`src/rtl/seven_seg_pkg.sv`:
```
// Purpose : shared constants and hex-to-segment decode for the seven-segment scan driver.
// Latency : n/a (package: types, constants, pure function).
// Backpressure: n/a.
// Contents: SEG_OFF (all segments dark, active-high), SEG_TABLE (abcdefg per hex value),
//           seg_decode() lookup helper.
package seven_seg_pkg;

  // All segments dark, active-high encoding (bit 6 = A ... bit 0 = G).
  localparam logic [6:0] SEG_OFF = 7'h00;

  // Active-high abcdefg patterns for hex digits 0..F.
  localparam logic [6:0] SEG_TABLE [16] = '{
    7'h7E, 7'h30, 7'h6D, 7'h79,
    7'h33, 7'h5B, 7'h5F, 7'h70,
    7'h7F, 7'h7B, 7'h77, 7'h1F,
    7'h4E, 7'h3D, 7'h4F, 7'h47
  };

  function automatic logic [6:0] seg_decode(input logic [3:0] val);
    return SEG_TABLE[val];
  endfunction

endpackage

```
`src/rtl/seg7_hex_decode.sv`:
```
// Purpose : combinational 4-bit hex value to active-high abcdefg segment pattern.
// Latency : 0 cycles (pure combinational).
// Backpressure: none; output follows input every cycle.
// Ports   : i_val [3:0] hex value in; o_seg [6:0] segments out, o_seg[6]=A ... o_seg[0]=G.
module seg7_hex_decode (
  input  logic [3:0] i_val,
  output logic [6:0] o_seg
);
  import seven_seg_pkg::*;

  assign o_seg = seg_decode(i_val);

endmodule

```
`src/rtl/seven_seg_scan_driver.sv`:
```
// Purpose : time-multiplexed N-digit seven-segment driver with tear-free load/shadow data path.
// Latency : outputs registered, 1 cycle after the tick/digit/shadow state they reflect;
//           loaded data becomes visible from the first slot after the next frame boundary.
// Backpressure: none; i_load is always accepted, o_pending reports data waiting for a boundary.
// Ports   : i_clk, i_rst_n (sync, active-low); i_num[4N-1:0], i_dp_in[N-1:0], i_digit_en[N-1:0],
//           i_load in; o_pending, o_seg[6:0], o_dp, o_anode[N-1:0], o_frame_done out.
module seven_seg_scan_driver #(
  parameter int NUM_DIGITS     = 8,
  parameter int REFRESH_DIV    = 100000,
  parameter int BLANK_CYCLES   = 4,
  parameter int SEG_ACTIVE_LOW = 1,
  parameter int AN_ACTIVE_LOW  = 1
) (
  input  logic                      i_clk,
  input  logic                      i_rst_n,
  input  logic [4*NUM_DIGITS-1:0]   i_num,
  input  logic [NUM_DIGITS-1:0]     i_dp_in,
  input  logic [NUM_DIGITS-1:0]     i_digit_en,
  input  logic                      i_load,
  output logic                      o_pending,
  output logic [6:0]                o_seg,
  output logic                      o_dp,
  output logic [NUM_DIGITS-1:0]     o_anode,
  output logic                      o_frame_done
);
  import seven_seg_pkg::*;

  localparam int TW = $clog2(REFRESH_DIV);
  // A single-digit display still needs a 1-bit index register.
  localparam int DW = (NUM_DIGITS > 1) ? $clog2(NUM_DIGITS) : 1;

  // XOR masks that turn active-high internal values into pin polarity.
  localparam logic [6:0]            SEG_XOR = (SEG_ACTIVE_LOW != 0) ? 7'h7F : 7'h00;
  localparam logic                  DP_XOR  = (SEG_ACTIVE_LOW != 0);
  localparam logic [NUM_DIGITS-1:0] AN_XOR  = (AN_ACTIVE_LOW != 0) ? {NUM_DIGITS{1'b1}} : '0;

  localparam logic [TW-1:0] TICK_LAST  = TW'(REFRESH_DIV - 1);
  localparam logic [DW-1:0] DIGIT_LAST = DW'(NUM_DIGITS - 1);

  // ---------------------------------------------------------------- scan state
  logic [TW-1:0] r_tick_cnt;
  logic [DW-1:0] r_digit_idx;

  logic w_slot_end;
  logic w_frame_boundary;

  assign w_slot_end       = (r_tick_cnt == TICK_LAST);
  assign w_frame_boundary = w_slot_end && (r_digit_idx == DIGIT_LAST);

  always_ff @(posedge i_clk) begin
    if (!i_rst_n) begin
      r_tick_cnt  <= '0;
      r_digit_idx <= '0;
    end else begin
      if (w_slot_end) begin
        r_tick_cnt <= '0;
        if (r_digit_idx == DIGIT_LAST) begin
          r_digit_idx <= '0;
        end else begin
          r_digit_idx <= r_digit_idx + DW'(1);
        end
      end else begin
        r_tick_cnt <= r_tick_cnt + TW'(1);
      end
    end
  end

  // ---------------------------------------------------------------- load / shadow
  // Staging holds the latest load; shadow is what the scanner displays and only
  // changes on a frame boundary, so a frame is never drawn with mixed data.
  logic [4*NUM_DIGITS-1:0] r_stg_num;
  logic [NUM_DIGITS-1:0]   r_stg_dp;
  logic [NUM_DIGITS-1:0]   r_stg_en;
  logic [4*NUM_DIGITS-1:0] r_shd_num;
  logic [NUM_DIGITS-1:0]   r_shd_dp;
  logic [NUM_DIGITS-1:0]   r_shd_en;
  logic                    r_pending;

  always_ff @(posedge i_clk) begin
    if (!i_rst_n) begin
      r_stg_num <= '0;
      r_stg_dp  <= '0;
      r_stg_en  <= '0;
      r_shd_num <= '0;
      r_shd_dp  <= '0;
      r_shd_en  <= '0;
      r_pending <= 1'b0;
    end else if (w_frame_boundary) begin
      // A load landing on the boundary itself bypasses staging; it is the
      // newest data, so it also beats anything already pending.
      if (i_load) begin
        r_shd_num <= i_num;
        r_shd_dp  <= i_dp_in;
        r_shd_en  <= i_digit_en;
      end else if (r_pending) begin
        r_shd_num <= r_stg_num;
        r_shd_dp  <= r_stg_dp;
        r_shd_en  <= r_stg_en;
      end
      r_pending <= 1'b0;
    end else if (i_load) begin
      r_stg_num <= i_num;
      r_stg_dp  <= i_dp_in;
      r_stg_en  <= i_digit_en;
      r_pending <= 1'b1;
    end
  end

  // ---------------------------------------------------------------- digit select / decode
  logic [3:0]            w_sel_num;
  logic                  w_sel_dp;
  logic                  w_sel_en;
  logic [6:0]            w_dec_seg;
  logic [NUM_DIGITS-1:0] w_onehot;
  logic                  w_in_blank_time;
  logic                  w_blank;

  assign w_sel_num = r_shd_num[{r_digit_idx, 2'b00} +: 4];
  assign w_sel_dp  = r_shd_dp[r_digit_idx];
  assign w_sel_en  = r_shd_en[r_digit_idx];
  assign w_onehot  = NUM_DIGITS'(1) << r_digit_idx;

  seg7_hex_decode u_dec (
    .i_val (w_sel_num),
    .o_seg (w_dec_seg)
  );

  // Anti-ghosting window at the start of each slot. With zero blank cycles
  // the compare would be constant, so it is left out entirely.
  generate
    if (BLANK_CYCLES > 0) begin : g_blank
      assign w_in_blank_time = (r_tick_cnt < TW'(BLANK_CYCLES));
    end else begin : g_noblank
      assign w_in_blank_time = 1'b0;
    end
  endgenerate

  assign w_blank = w_in_blank_time || !w_sel_en;

  logic [NUM_DIGITS-1:0] w_anode_nxt;
  logic [6:0]            w_seg_nxt;
  logic                  w_dp_nxt;

  always_comb begin
    w_anode_nxt = AN_XOR;
    w_seg_nxt   = SEG_OFF ^ SEG_XOR;
    w_dp_nxt    = DP_XOR;
    if (!w_blank) begin
      w_anode_nxt = w_onehot ^ AN_XOR;
      w_seg_nxt   = w_dec_seg ^ SEG_XOR;
      w_dp_nxt    = w_sel_dp ^ DP_XOR;
    end
  end

  // ---------------------------------------------------------------- output registers
  logic [NUM_DIGITS-1:0] r_anode;
  logic [6:0]            r_seg;
  logic                  r_dp;
  logic                  r_frame_done;

  always_ff @(posedge i_clk) begin
    if (!i_rst_n) begin
      r_anode      <= AN_XOR;
      r_seg        <= SEG_OFF ^ SEG_XOR;
      r_dp         <= DP_XOR;
      r_frame_done <= 1'b0;
    end else begin
      r_anode      <= w_anode_nxt;
      r_seg        <= w_seg_nxt;
      r_dp         <= w_dp_nxt;
      r_frame_done <= w_frame_boundary;
    end
  end

  assign o_anode      = r_anode;
  assign o_seg        = r_seg;
  assign o_dp         = r_dp;
  assign o_frame_done = r_frame_done;
  assign o_pending    = r_pending;

endmodule

```
`config.mk`:
```
export PLATFORM = asap7
export DESIGN_NAME = seven_seg_scan_driver
export DESIGN_NICKNAME = d
export VERILOG_FILES = /design/src/rtl/seven_seg_pkg.sv /design/src/rtl/seg7_hex_decode.sv /design/src/rtl/seven_seg_scan_driver.sv
export SDC_FILE = /design/constraint.sdc
export NUM_CORES = 1
export LEC_CHECK = 0
export BUFFER_PORTS_ARGS = -buffer_cell BUFx2_ASAP7_75t_R
export CAP_MARGIN = 20
export CORE_ASPECT_RATIO = 0.5
export CORE_MARGIN = 1
export CORE_UTILIZATION = 58
export CORNER = TC
export DETAILED_ROUTE_END_ITERATION = 12
export PLACE_DENSITY = 0.8
export SLEW_MARGIN = 20
export SYNTH_ARGS = -nofsm -noshare
export SYNTH_HDL_FRONTEND = slang
export SYNTH_HIERARCHICAL = 1
export SYNTH_MINIMUM_KEEP_SIZE = 0
export SYNTH_SLANG_ARGS = --single-unit
export TNS_END_PERCENT = 10
```
`constraint.sdc`:
```
# times in ps, capacitances in fF
create_clock -name i_clk -period 480 [get_ports i_clk]
set_clock_uncertainty 5 [all_clocks]
set_input_delay 24 -clock i_clk [delete_from_list [all_inputs] [get_ports i_clk]]
set_output_delay 24 -clock i_clk [all_outputs]
set_load 2 [all_outputs]
```
==> run_summary.xml, run 1 <==
<?xml version="1.0" encoding="UTF-8"?>
<metrics>
  <group name="run_status">
    <metric name="result_of_the_run" unit="">completed</metric>
  </group>
  <group name="route">
    <metric name="wirelength" unit="µm">1900</metric>
    <metric name="via_per_inst" unit="">7.44</metric>
    <metric name="drtIter0Drc" unit="">305</metric>
    <metric name="antenna_violating_nets_post_route" unit="">0</metric>
    <metric name="post_drt_wl_per_cell" unit="µm">1.86</metric>
    <metric name="route.detailed.drc" unit="">0</metric>
    <metric name="via_count" unit="">7593</metric>
    <metric name="detail_route.first_pass.iterations" unit="">4</metric>
  </group>
  <group name="setup_path">
    <metric name="cp_top_family" unit="">compound AO/OA/AOI/OAI gates</metric>
    <metric name="timing.setup.critical_path_class" unit="">reg2reg</metric>
    <metric name="endpoint_kind" unit="">flop</metric>
    <metric name="crit_top_cell" unit="">OA211x2</metric>
    <metric name="required" unit="ps">544</metric>
    <metric name="crit_path_max_fanout" unit="">40</metric>
    <metric name="critical_path.startpoint_type" unit="">flop</metric>
    <metric name="worst-r2r-cell-count" unit="">10</metric>
    <metric name="worst_endpoint_data_arrival_time" unit="ps">478</metric>
    <metric name="timing.critical_path.from" unit="">r_digit_idx[1]</metric>
    <metric name="critical_path.n_buffers_inverters" unit="">2</metric>
    <metric name="reg2reg_to" unit="">o_seg[6]</metric>
    <metric name="timing.critical_path.cells" unit="">BUFx3, AND2x2, AO21x1, OA211x2, AOI22x1, XOR2x2, OR3x1, OA211x2, INVx1, AO211x2</metric>
    <metric name="rr_startpoint" unit="">r_digit_idx[1]</metric>
    <metric name="critPathSlowestCell" unit="">DFFHQNx1</metric>
    <metric name="setup.reg_to_reg.worst_slack" unit="ps">66</metric>
    <metric name="critPathMaxStageDelay" unit="ps">53</metric>
  </group>
  <group name="yosys">
    <metric name="synth_compound_area_share" unit="%">27.7</metric>
    <metric name="netlist_area" unit="µm²">105</metric>
    <metric name="synth.ff_latch_count" unit="">134</metric>
    <metric name="synth_warnings" unit="">33</metric>
    <metric name="yosys.cell_types.count" unit="">32</metric>
    <metric name="syn_area_per_cell" unit="µm²">0.121</metric>
    <metric name="seq_area_frac_synth" unit="%">37.2</metric>
    <metric name="synth_simple_gate_area_share" unit="%">22.4</metric>
    <metric name="post_synth_fa_ha_maj_area_fraction" unit="%">0.139</metric>
    <metric name="synthesis.instances" unit="">872</metric>
    <metric name="synth_xor_xnor_area_share" unit="%">0.763</metric>
    <metric name="synth_comb_area_leader" unit="">compound AO/OA/AOI/OAI gates</metric>
    <metric name="mappedNetlistNets" unit="">923</metric>
  </group>
  <group name="pwr">
    <metric name="peakVddDrop" unit="mV">2.45</metric>
    <metric name="p_leak" unit="nW">109</metric>
    <metric name="power.density_cell_area" unit="nW/µm²">6700</metric>
  </group>
  <group name="cts">
    <metric name="worst_setup_hold_path_clk_slew" unit="ps">16</metric>
    <metric name="clock_latency" unit="ps">84</metric>
    <metric name="cts_resized" unit="">0</metric>
    <metric name="max-clock-path-buffers" unit="">2</metric>
    <metric name="clock_sink_count" unit="">134</metric>
    <metric name="cts_max_level" unit="">4</metric>
    <metric name="ctsRootBufferMaster" unit="">BUFx4</metric>
    <metric name="tritoncts_clock_tree" unit="">built</metric>
    <metric name="cts_made_buffers" unit="">17</metric>
  </group>
  <group name="hold_path">
    <metric name="timing.hold.worst_path_depth" unit="">6</metric>
    <metric name="worstHoldStart" unit="">i_num[21]</metric>
    <metric name="holdCritPathClass" unit="">in2reg</metric>
    <metric name="worst_hold_path.endpoint" unit="">r_shd_num[21]</metric>
  </group>
  <group name="sta">
    <metric name="clock.fmax" unit="MHz">2410</metric>
    <metric name="setup-tns-final" unit="ps">0</metric>
    <metric name="timing.final.hold_violations" unit="">0</metric>
    <metric name="setup_viol_count_final" unit="">0</metric>
    <metric name="post-route-period-util" unit="%">86.3</metric>
    <metric name="slew_viol_final" unit="">0</metric>
    <metric name="rsz_0062_raised_after_global_routing" unit="">false</metric>
    <metric name="time_the_worst_path_needs_with_i_o_delays_and_setup" unit="ps">414</metric>
    <metric name="post-route-worst-setup-slack" unit="ps">65.7</metric>
    <metric name="measured_slew_at_the_worst_slew_check_pin" unit="ps">193</metric>
    <metric name="slew-limit-headroom" unit="%">39.8</metric>
  </group>
  <group name="floorplanning">
    <metric name="boundaryPins" unit="">69</metric>
    <metric name="fp-row-count" unit="">34</metric>
    <metric name="die_w" unit="µm">21.0</metric>
    <metric name="initial_utilization" unit="%">60.2</metric>
    <metric name="fp.coreArea" unit="µm²">174</metric>
    <metric name="fp.dieArea" unit="µm²">242</metric>
    <metric name="fp.dieH" unit="µm">11.5</metric>
  </group>
  <group name="placement">
    <metric name="port-buffer-count" unit="">68</metric>
    <metric name="post-dp-hpwl" unit="µm">1220</metric>
    <metric name="place_congestion" unit="">0.558</metric>
    <metric name="place_worst_setup_slack" unit="ps">69.3</metric>
  </group>
  <group name="global_routing">
    <metric name="grt_first_pass_wirelength" unit="µm">3130</metric>
    <metric name="grt.overflow.total" unit="">0</metric>
    <metric name="grt_pass1_vias" unit="">6955</metric>
    <metric name="maximum_number_of_pins_on_one_net_before_global_route_repair" unit="">81</metric>
    <metric name="global_route.usage.total" unit="%">9.68</metric>
  </group>
  <group name="cells_and_area">
    <metric name="layout.nets" unit="">992</metric>
    <metric name="insertedDiodeCount" unit="">0</metric>
    <metric name="drive_above_1_share" unit="%">39.3</metric>
    <metric name="areaGrowthSynthToFinish" unit="%">10.5</metric>
  </group>
  <group name="run">
    <metric name="drv.max_cap_violation_count" unit="">0</metric>
  </group>
</metrics>
## per-layer routing
layer	share of wire [%]	vias to the layer above	track usage [%]	wire, µm
M1	-	3090	-	-
M7	0	-	0	0
M2	41	4047	23.9	787
M6	0	0	0	0
M4	8.5	69	2.97	161
M3	46	387	17.6	880
M5	3.5	0	3.04	66
## metrics by stage
stage / area, µm² / total power, W / hold slack [ps] / utilization [%] / std cells
after floorplan: 105 / 0.000412 / 40.9 / - / 872
after global placement: 107 / 0.000420 / 62.8 / 61.4 / 942
after detailed placement: 107 / 0.000421 / 64.4 / 61.4 / 942
after CTS: 116 / 0.000780 / 4.80 / 66.6 / 1021
after global routing: 116 / 0.000796 / 4.14 / 66.6 / 1021
final: 116 / 0.000779 / 6.90 / 66.6 / 1021
## cell usage in the layout (no fill, tap or decap), drive strengths merged, types with 30 or more instances in the layout
cell type / n
OR3: 30
AND4: 51
OA21: 55
AOI21: 49
NAND2: 63
OR2: 55
DFFHQN: 134
AO21: 62
OA211: 73
INV: 148
BUF: 150
## logic make-up (layout without fill, tap and decap cells)
kind of cell | count (synthesis) | after routing
AO/OA/AOI/OAI | 263 | 263
buffers and inverters | 217 | 298
adder cells (fa/ha/maj) | 1 | 1
AND/OR/NAND/NOR | 252 | 252
XOR/XNOR | 5 | 5
flip-flops | 134 | 134
## how the worst max path moves through the flow
stage          endpoint  slack, ps  cells after the start
3_5_place_dp   o_seg[6]         69                     10
6_report       o_seg[6]         66                     10
3_3_place_gp   o_seg[6]         75                     10
5_1_grt        o_seg[6]         59                     10
4_1_cts        o_seg[6]         71                     10
2_1_floorplan  o_seg[0]         70                     11
## what timing repair did
item / 4_1_cts / 5_1_grt
setup buffers: 0 / 0
endpoints found under the hold margin: 57 / 0
hold buffers: 48 / 0
## flip-flops by register name, summed over array words and instances (netlist names)
register      cells
o_seg             7
r_shd_dp          8
o_dp              1
r_stg_num        32
r_stg_dp          8
r_stg_en          8
r_shd_num        32
o_anode           8
r_digit_idx       3
r_tick_cnt       17
r_shd_en          8
o_frame_done      1
o_pending         1
## synthesized netlist by cell type
master / count / area share, %
INVx4: 2 / 0.17
OR5x1: 4 / 0.44
BUFx6f: 5 / 0.69
INVx1: 138 / 5.7
AO211x2: 7 / 1.6
DFFHQNx1: 134 / 37
XOR2x2: 5 / 0.76
OA31x2: 1 / 0.21
OA211x2: 73 / 8.1
OR3x1: 30 / 2.5
NOR3x2: 1 / 0.28
OAI21x1: 10 / 1.1
AND2x2: 16 / 1.3
OA22x2: 1 / 0.14
OR4x1: 11 / 1.1
MAJx3: 1 / 0.14
OR2x6: 1 / 0.17
AND5x1: 4 / 0.44
BUFx4f: 2 / 0.22
OA21x2: 55 / 5.3
BUFx3: 8 / 0.67
AND3x1: 12 / 1.0
BUFx2: 62 / 4.3
NAND2x1: 63 / 5.2
NAND3x1: 1 / 0.15
AO21x1: 62 / 5.2
AOI21x1: 49 / 5.4
OR2x2: 54 / 4.5
AND4x1: 51 / 5.0
NOR2x1: 4 / 0.33
AOI22x1: 4 / 0.55
AO221x1: 1 / 0.14
## where the power goes
part	internal (W)	leakage (nW)	switching, W	total (W)
Combinational	0.0000375	71.3	0.0000370	0.0000746
Sequential	0.000340	29.6	0.00000309	0.000344
Clock	0.000219	8.12	0.000141	0.000360
## cell type report
type	instances	area [µm²]
Timing Repair Buffer	127	9.72
Fill cell	898	58.3
Multi-Input combinational cell	521	53.7
Inverter	140	6.21
Tap cell	68	1.98
Sequential cell	134	39.1
Clock buffer	23	4.88
Clock inverter	8	0.671
## worst reg2reg max path, stage by stage, from the launching register on
cell      delay, ps
DFFHQNx1         53
BUFx3            49
AND2x2           47
AO21x1           22
OA211x2          33
AOI22x1          53
XOR2x2           42
OR3x1            28
OA211x2          35
INVx1            10
AO211x2          23
Note: power is estimated with default switching activity, not from simulation.
==> run 2, diff against run 1 <==
- CORE_UTILIZATION: 58 -> 54
- PLACE_DENSITY: 0.8 -> 0.78
- clock period: 480 -> 350 ps (I/O delays scaled with it)
==> run_summary.xml, run 2 (synthesized netlist as in run 1, its figures left out) <==
<?xml version="1.0" encoding="UTF-8"?>
<metrics>
  <group name="run_status">
    <metric name="result_of_the_run" unit="">complete, but fails checks</metric>
    <metric name="violations" unit="">negative setup slack</metric>
  </group>
  <group name="cts">
    <metric name="cts_max_level" unit="">4</metric>
    <metric name="max-clock-path-buffers" unit="">2</metric>
    <metric name="ctsRootBufferMaster" unit="">BUFx4</metric>
    <metric name="cts_made_buffers" unit="">17</metric>
    <metric name="tritoncts_clock_tree" unit="">built</metric>
    <metric name="clock_sink_count" unit="">134</metric>
    <metric name="clock_latency" unit="ps">85</metric>
    <metric name="worst_setup_hold_path_clk_slew" unit="ps">15</metric>
  </group>
  <group name="sta">
    <metric name="clock.fmax" unit="MHz">2830</metric>
    <metric name="slew_viol_final" unit="">0</metric>
    <metric name="post-route-worst-setup-slack" unit="ps">-3.57</metric>
    <metric name="slew-limit-headroom" unit="%">58.3</metric>
    <metric name="post-route-period-util" unit="%">101</metric>
    <metric name="setup-tns-final" unit="ps">-22.9</metric>
    <metric name="setup_viol_count_final" unit="">11</metric>
    <metric name="rsz_0062_raised_after_global_routing" unit="">true</metric>
    <metric name="time_the_worst_path_needs_with_i_o_delays_and_setup" unit="ps">354</metric>
    <metric name="measured_slew_at_the_worst_slew_check_pin" unit="ps">134</metric>
    <metric name="timing.final.hold_violations" unit="">0</metric>
  </group>
  <group name="pwr">
    <metric name="peakVddDrop" unit="mV">3.30</metric>
    <metric name="power.combinational.fraction" unit="%">9.4</metric>
    <metric name="power.share.sequential" unit="%">41.5</metric>
    <metric name="p_leak" unit="nW">122</metric>
    <metric name="total_power" unit="W">0.00114</metric>
    <metric name="switchingPower" unit="W">0.000251</metric>
    <metric name="clkPwrFrac" unit="%">49.1</metric>
    <metric name="switching_share" unit="%">22.0</metric>
    <metric name="cell_internal_pwr" unit="W">0.000886</metric>
    <metric name="power.density_cell_area" unit="nW/µm²">9270</metric>
  </group>
  <group name="cells_and_area">
    <metric name="finalInstanceArea" unit="µm²">123</metric>
    <metric name="areaGrowthSynthToFinish" unit="%">16.6</metric>
    <metric name="insertedDiodeCount" unit="">0</metric>
    <metric name="layout.nets" unit="">1038</metric>
    <metric name="nFillCells" unit="">973</metric>
    <metric name="final_util" unit="%">64.2</metric>
    <metric name="final_common_cell" unit="">DFFHQNx1</metric>
    <metric name="layout_common_cells" unit="">134 x DFFHQNx1, 131 x INVx1, 129 x BUFx2</metric>
    <metric name="largestRegisters" unit="">r_shd_num (32), r_stg_num (32), r_tick_cnt (17)</metric>
    <metric name="drive_above_1_share" unit="%">43.0</metric>
  </group>
  <group name="global_routing">
    <metric name="global_route.usage.total" unit="%">9.66</metric>
    <metric name="grt_pass1_vias" unit="">7267</metric>
    <metric name="maximum_number_of_pins_on_one_net_before_global_route_repair" unit="">61</metric>
    <metric name="grt_first_pass_wirelength" unit="µm">3320</metric>
    <metric name="grt.overflow.total" unit="">0</metric>
  </group>
  <group name="route">
    <metric name="wl_m4" unit="µm">175</metric>
    <metric name="drtIter0Drc" unit="">265</metric>
    <metric name="detail_route.first_pass.iterations" unit="">4</metric>
    <metric name="wirelength_m2" unit="µm">847</metric>
    <metric name="antenna_violating_nets_post_route" unit="">0</metric>
    <metric name="via_per_inst" unit="">7.28</metric>
    <metric name="post_drt_wl_per_cell" unit="µm">1.88</metric>
    <metric name="via_count" unit="">7801</metric>
    <metric name="route.detailed.drc" unit="">0</metric>
    <metric name="wirelength" unit="µm">2020</metric>
    <metric name="detailroute.wirelength.m3" unit="µm">925</metric>
  </group>
  <group name="setup_path">
    <metric name="critical_path.startpoint_type" unit="">flop</metric>
    <metric name="endpoint_kind" unit="">flop</metric>
    <metric name="required" unit="ps">415</metric>
    <metric name="worst_endpoint_data_arrival_time" unit="ps">418</metric>
    <metric name="crit_path_max_fanout" unit="">5</metric>
    <metric name="timing.setup.critical_path_class" unit="">reg2reg</metric>
  </group>
  <group name="floorplanning">
    <metric name="initial_utilization" unit="%">55.0</metric>
    <metric name="boundaryPins" unit="">69</metric>
    <metric name="fp-row-count" unit="">36</metric>
    <metric name="fp.dieArea" unit="µm²">258</metric>
    <metric name="fp.coreArea" unit="µm²">191</metric>
    <metric name="die_w" unit="µm">21.7</metric>
    <metric name="fp.dieH" unit="µm">11.9</metric>
  </group>
  <group name="hold_path">
    <metric name="holdCritPathClass" unit="">in2reg</metric>
  </group>
  <group name="run">
    <metric name="drv.max_cap_violation_count" unit="">0</metric>
  </group>
  <group name="placement">
    <metric name="place_worst_setup_slack" unit="ps">-7.71</metric>
    <metric name="placed_area" unit="µm²">110</metric>
    <metric name="port-buffer-count" unit="">68</metric>
    <metric name="post-dp-hpwl" unit="µm">1320</metric>
    <metric name="place_congestion" unit="">0.550</metric>
  </group>
</metrics>
-- run 2: metal layers --
layer | track usage [%] | vias to the layer above | share of wire (%)
M6 | 0 | 0 | 0
M5 | 2.73 | 0 | 3.6
M7 | 0 | - | 0
M4 | 2.41 | 69 | 8.7
M3 | 18.2 | 429 | 46
M2 | 23.7 | 4120 | 42
M1 | - | 3183 | -
-- run 2: layout make-up --
type / instances / area [µm²] / share of cell area [%]
Inverter: 140 / 6.37 / 5.20
Clock inverter: 5 / 0.423 / 0.345
Timing Repair Buffer: 173 / 14.8 / 12.1
Sequential cell: 134 / 39.1 / 31.9
Clock buffer: 27 / 5.99 / 4.89
Tap cell: 72 / 2.10 / 1.71
Multi-Input combinational cell: 521 / 53.8 / 43.9
-- run 2: critical path: stages (launching register included) --
cell and delay [ps]:
DFFHQNx1 57, BUFx6f 28, BUFx3 21, AND2x2 20
AO21x1 21, OA211x2 34, AOI22x1 33, INVx4 15
OR4x1 38, OA211x2 37, INVx2 8, AO211x2 22
-- run 2: stage by stage --
stage	hold slack, ps	std cells
global route	0.0948	1072
floorplan	34.4	872
global placement	63.2	972
finish	0.960	1072
detailed placement	64.2	972
CTS	0.0117	1066
-- run 2: final timing paths --
| check | startpoint | to | slack, ps | depth (start not counted) |
|---|---|---|---|---|
| max reg2reg | r_digit_idx[1] | o_seg[0] | -4 | 11 |
| max | r_digit_idx[1] | o_seg[0] | -4 | 11 |
| min reg2reg | r_tick_cnt[4] | r_tick_cnt[4] | 64 | 2 |
| min | i_num[2] | r_shd_num[2] | 1 | 6 |
-- run 2: timing repair --
item,4_1_cts,5_1_grt
setup buffers,3,2
pin swaps,0,9
gates resized for setup,6,5
endpoints found under the setup margin,4,56
hold buffers,59,2
hold endpoints to repair,100,2
cloned,0,2
-- run 2: power groups by stage --
| stage | clock network, W | logic [W] | registers, W |
|---|---|---|---|
| CTS | 0.000560 | 0.000106 | 0.000471 |
| finish | 0.000558 | 0.000107 | 0.000471 |
| global placement | 0 | 0.0000932 | 0.000485 |
| detailed placement | 0 | 0.0000944 | 0.000485 |
| floorplan | 0 | 0.0000806 | 0.000485 |
| global route | 0.000576 | 0.000112 | 0.000471 |
==> run 3, diff against run 2 <==
- CORE_ASPECT_RATIO: 0.5 -> not set
==> run_summary.xml, run 3 (synthesized netlist as in run 1, its figures left out) <==
<?xml version="1.0" encoding="UTF-8"?>
<metrics>
  <group name="run_status">
    <metric name="result_of_the_run" unit="">complete, but fails checks</metric>
    <metric name="violations" unit="">negative setup slack</metric>
  </group>
  <group name="global_routing">
    <metric name="maximum_number_of_pins_on_one_net_before_global_route_repair" unit="">99</metric>
    <metric name="grt.overflow.total" unit="">0</metric>
    <metric name="grt_pass1_vias" unit="">7205</metric>
    <metric name="grt_first_pass_wirelength" unit="µm">3220</metric>
    <metric name="global_route.usage.total" unit="%">9.68</metric>
  </group>
  <group name="cts">
    <metric name="tritoncts_clock_tree" unit="">built</metric>
    <metric name="ctsRootBufferMaster" unit="">BUFx4</metric>
    <metric name="cts_max_level" unit="">4</metric>
    <metric name="cts_made_buffers" unit="">17</metric>
    <metric name="clock_latency" unit="ps">83</metric>
    <metric name="max-clock-path-buffers" unit="">2</metric>
    <metric name="clock_sink_count" unit="">134</metric>
    <metric name="worst_setup_hold_path_clk_slew" unit="ps">15</metric>
  </group>
  <group name="cells_and_area">
    <metric name="final_util" unit="%">64.1</metric>
    <metric name="largestRegisters" unit="">r_shd_num (32), r_stg_num (32), r_tick_cnt (17)</metric>
    <metric name="nFillCells" unit="">1038</metric>
    <metric name="insertedDiodeCount" unit="">0</metric>
    <metric name="areaGrowthSynthToFinish" unit="%">16.6</metric>
    <metric name="drive_above_1_share" unit="%">42.6</metric>
    <metric name="layout_common_cells" unit="">134 x DFFHQNx1, 133 x INVx1, 128 x BUFx2</metric>
    <metric name="layout.nets" unit="">1036</metric>
    <metric name="layout.cells.non_filler" unit="">1100</metric>
    <metric name="final_common_cell" unit="">DFFHQNx1</metric>
  </group>
  <group name="pwr">
    <metric name="peakVddDrop" unit="mV">3.61</metric>
    <metric name="clkPwrFrac" unit="%">47.3</metric>
    <metric name="p_leak" unit="nW">121</metric>
    <metric name="total_power" unit="W">0.00110</metric>
    <metric name="power.share.sequential" unit="%">42.9</metric>
    <metric name="power.combinational.fraction" unit="%">9.8</metric>
    <metric name="switching_share" unit="%">21.4</metric>
    <metric name="switchingPower" unit="W">0.000235</metric>
    <metric name="power.density_cell_area" unit="nW/µm²">8970</metric>
    <metric name="cell_internal_pwr" unit="W">0.000864</metric>
  </group>
  <group name="route">
    <metric name="wirelength" unit="µm">1940</metric>
    <metric name="via_count" unit="">7724</metric>
    <metric name="antenna_violating_nets_post_route" unit="">0</metric>
    <metric name="post_drt_wl_per_cell" unit="µm">1.77</metric>
    <metric name="via_per_inst" unit="">7.02</metric>
    <metric name="drtIter0Drc" unit="">285</metric>
    <metric name="route.detailed.drc" unit="">0</metric>
    <metric name="detail_route.first_pass.iterations" unit="">4</metric>
  </group>
  <group name="sta">
    <metric name="slew_viol_final" unit="">0</metric>
    <metric name="clock.fmax" unit="MHz">2800</metric>
    <metric name="rsz_0062_raised_after_global_routing" unit="">true</metric>
    <metric name="post-route-worst-setup-slack" unit="ps">-7.18</metric>
    <metric name="post-route-period-util" unit="%">102</metric>
    <metric name="slew-limit-headroom" unit="%">41.4</metric>
    <metric name="timing.final.hold_violations" unit="">0</metric>
    <metric name="setup_viol_count_final" unit="">5</metric>
    <metric name="time_the_worst_path_needs_with_i_o_delays_and_setup" unit="ps">357</metric>
    <metric name="measured_slew_at_the_worst_slew_check_pin" unit="ps">188</metric>
    <metric name="finalHoldWorstSlack" unit="ps">3.02</metric>
  </group>
  <group name="run">
    <metric name="drv.max_cap_violation_count" unit="">0</metric>
  </group>
  <group name="setup_path">
    <metric name="endpoint_kind" unit="">flop</metric>
    <metric name="crit_path_max_fanout" unit="">6</metric>
    <metric name="timing.setup.critical_path_class" unit="">reg2reg</metric>
    <metric name="required" unit="ps">414</metric>
    <metric name="rr_startpoint" unit="">r_digit_idx[1]</metric>
    <metric name="timing.critical_path.from" unit="">r_digit_idx[1]</metric>
    <metric name="critical_path.startpoint_type" unit="">flop</metric>
    <metric name="worst_endpoint_data_arrival_time" unit="ps">421</metric>
  </group>
  <group name="floorplanning">
    <metric name="fp.dieArea" unit="µm²">254</metric>
    <metric name="die_w" unit="µm">16.0</metric>
    <metric name="fp-row-count" unit="">51</metric>
    <metric name="boundaryPins" unit="">69</metric>
    <metric name="fp.dieH" unit="µm">16.0</metric>
    <metric name="fp.coreArea" unit="µm²">191</metric>
    <metric name="initial_utilization" unit="%">55.0</metric>
  </group>
  <group name="hold_path">
    <metric name="worstHoldStart" unit="">i_rst_n</metric>
    <metric name="holdCritPathClass" unit="">in2reg</metric>
  </group>
  <group name="placement">
    <metric name="post-dp-hpwl" unit="µm">1250</metric>
    <metric name="dpl.cell_count" unit="">1008</metric>
    <metric name="port-buffer-count" unit="">68</metric>
    <metric name="place_congestion" unit="">0.550</metric>
    <metric name="place_worst_setup_slack" unit="ps">-9.26</metric>
  </group>
</metrics>
run 3: per-layer routing:
layer / GRT usage [%] / up-vias / wire length, µm
M3: 19.2 / 338 / 992
M1: - / 3179 / -
M2: 22.4 / 4144 / 740
M4: 2.60 / 63 / 147
M7: 0 / - / 0
M5: 2.97 / 0 / 63
M6: 0 / 0 / 0
run 3: cell type report:
cell class	instances	area (µm²)	area share (%)
inverter	140	6.31	5.15
clock inverter	2	0.146	0.119
clock buffer	30	5.83	4.76
timing repair buffer	171	14.5	11.8
tap	102	2.97	2.43
multi-input combinational	521	53.8	43.9
sequential	134	39.1	31.9
run 3: worst paths after layout:
check	end	slack [ps]	cells past startpoint
worst min register to register	r_tick_cnt[4]	65	2
worst max-delay path	o_seg[0]	-7	11
worst max register to register	o_seg[0]	-7	11
worst min-delay path	r_digit_idx[2]	3	4
run 3: through the flow:
stage	setup TNS, ps	area, µm²
floorplan	-109	106
global placement	-13.3	112
detailed placement	-27.8	112
CTS	-19.0	123
global route	-72.6	123
finish	-24.3	123
run 3: repair_timing:
action / CTS / global route
hold buffers: 57 / 0
gates cloned: 1 / 0
resized for setup: 0 / 0
hold endpoints to repair: 107 / 0
setup buffers: 2 / 0
pin swaps: 3 / 11
endpoints found under the setup margin: 4 / 23
run 3: critical path, cell delays in order, from the launching register on:
cell and delay, ps:
DFFHQNx1 71, BUFx6f 31, AND2x2 21, AO21x1 21
OA211x2 32, AOI22x1 24, BUFx6f 27, NAND2x1 11
OR3x1 30, OA211x2 36, INVx1 10, AO211x2 23
run 3: power groups by stage:
stage,clock network (W),logic [W],registers (W)
final,0.000520,0.000108,0.000472
after floorplan,0,0.0000806,0.000485
after CTS,0.000523,0.000107,0.000472
after detailed placement,0,0.0000958,0.000485
after global placement,0,0.0000953,0.000485
after global routing,0.000539,0.000113,0.000471
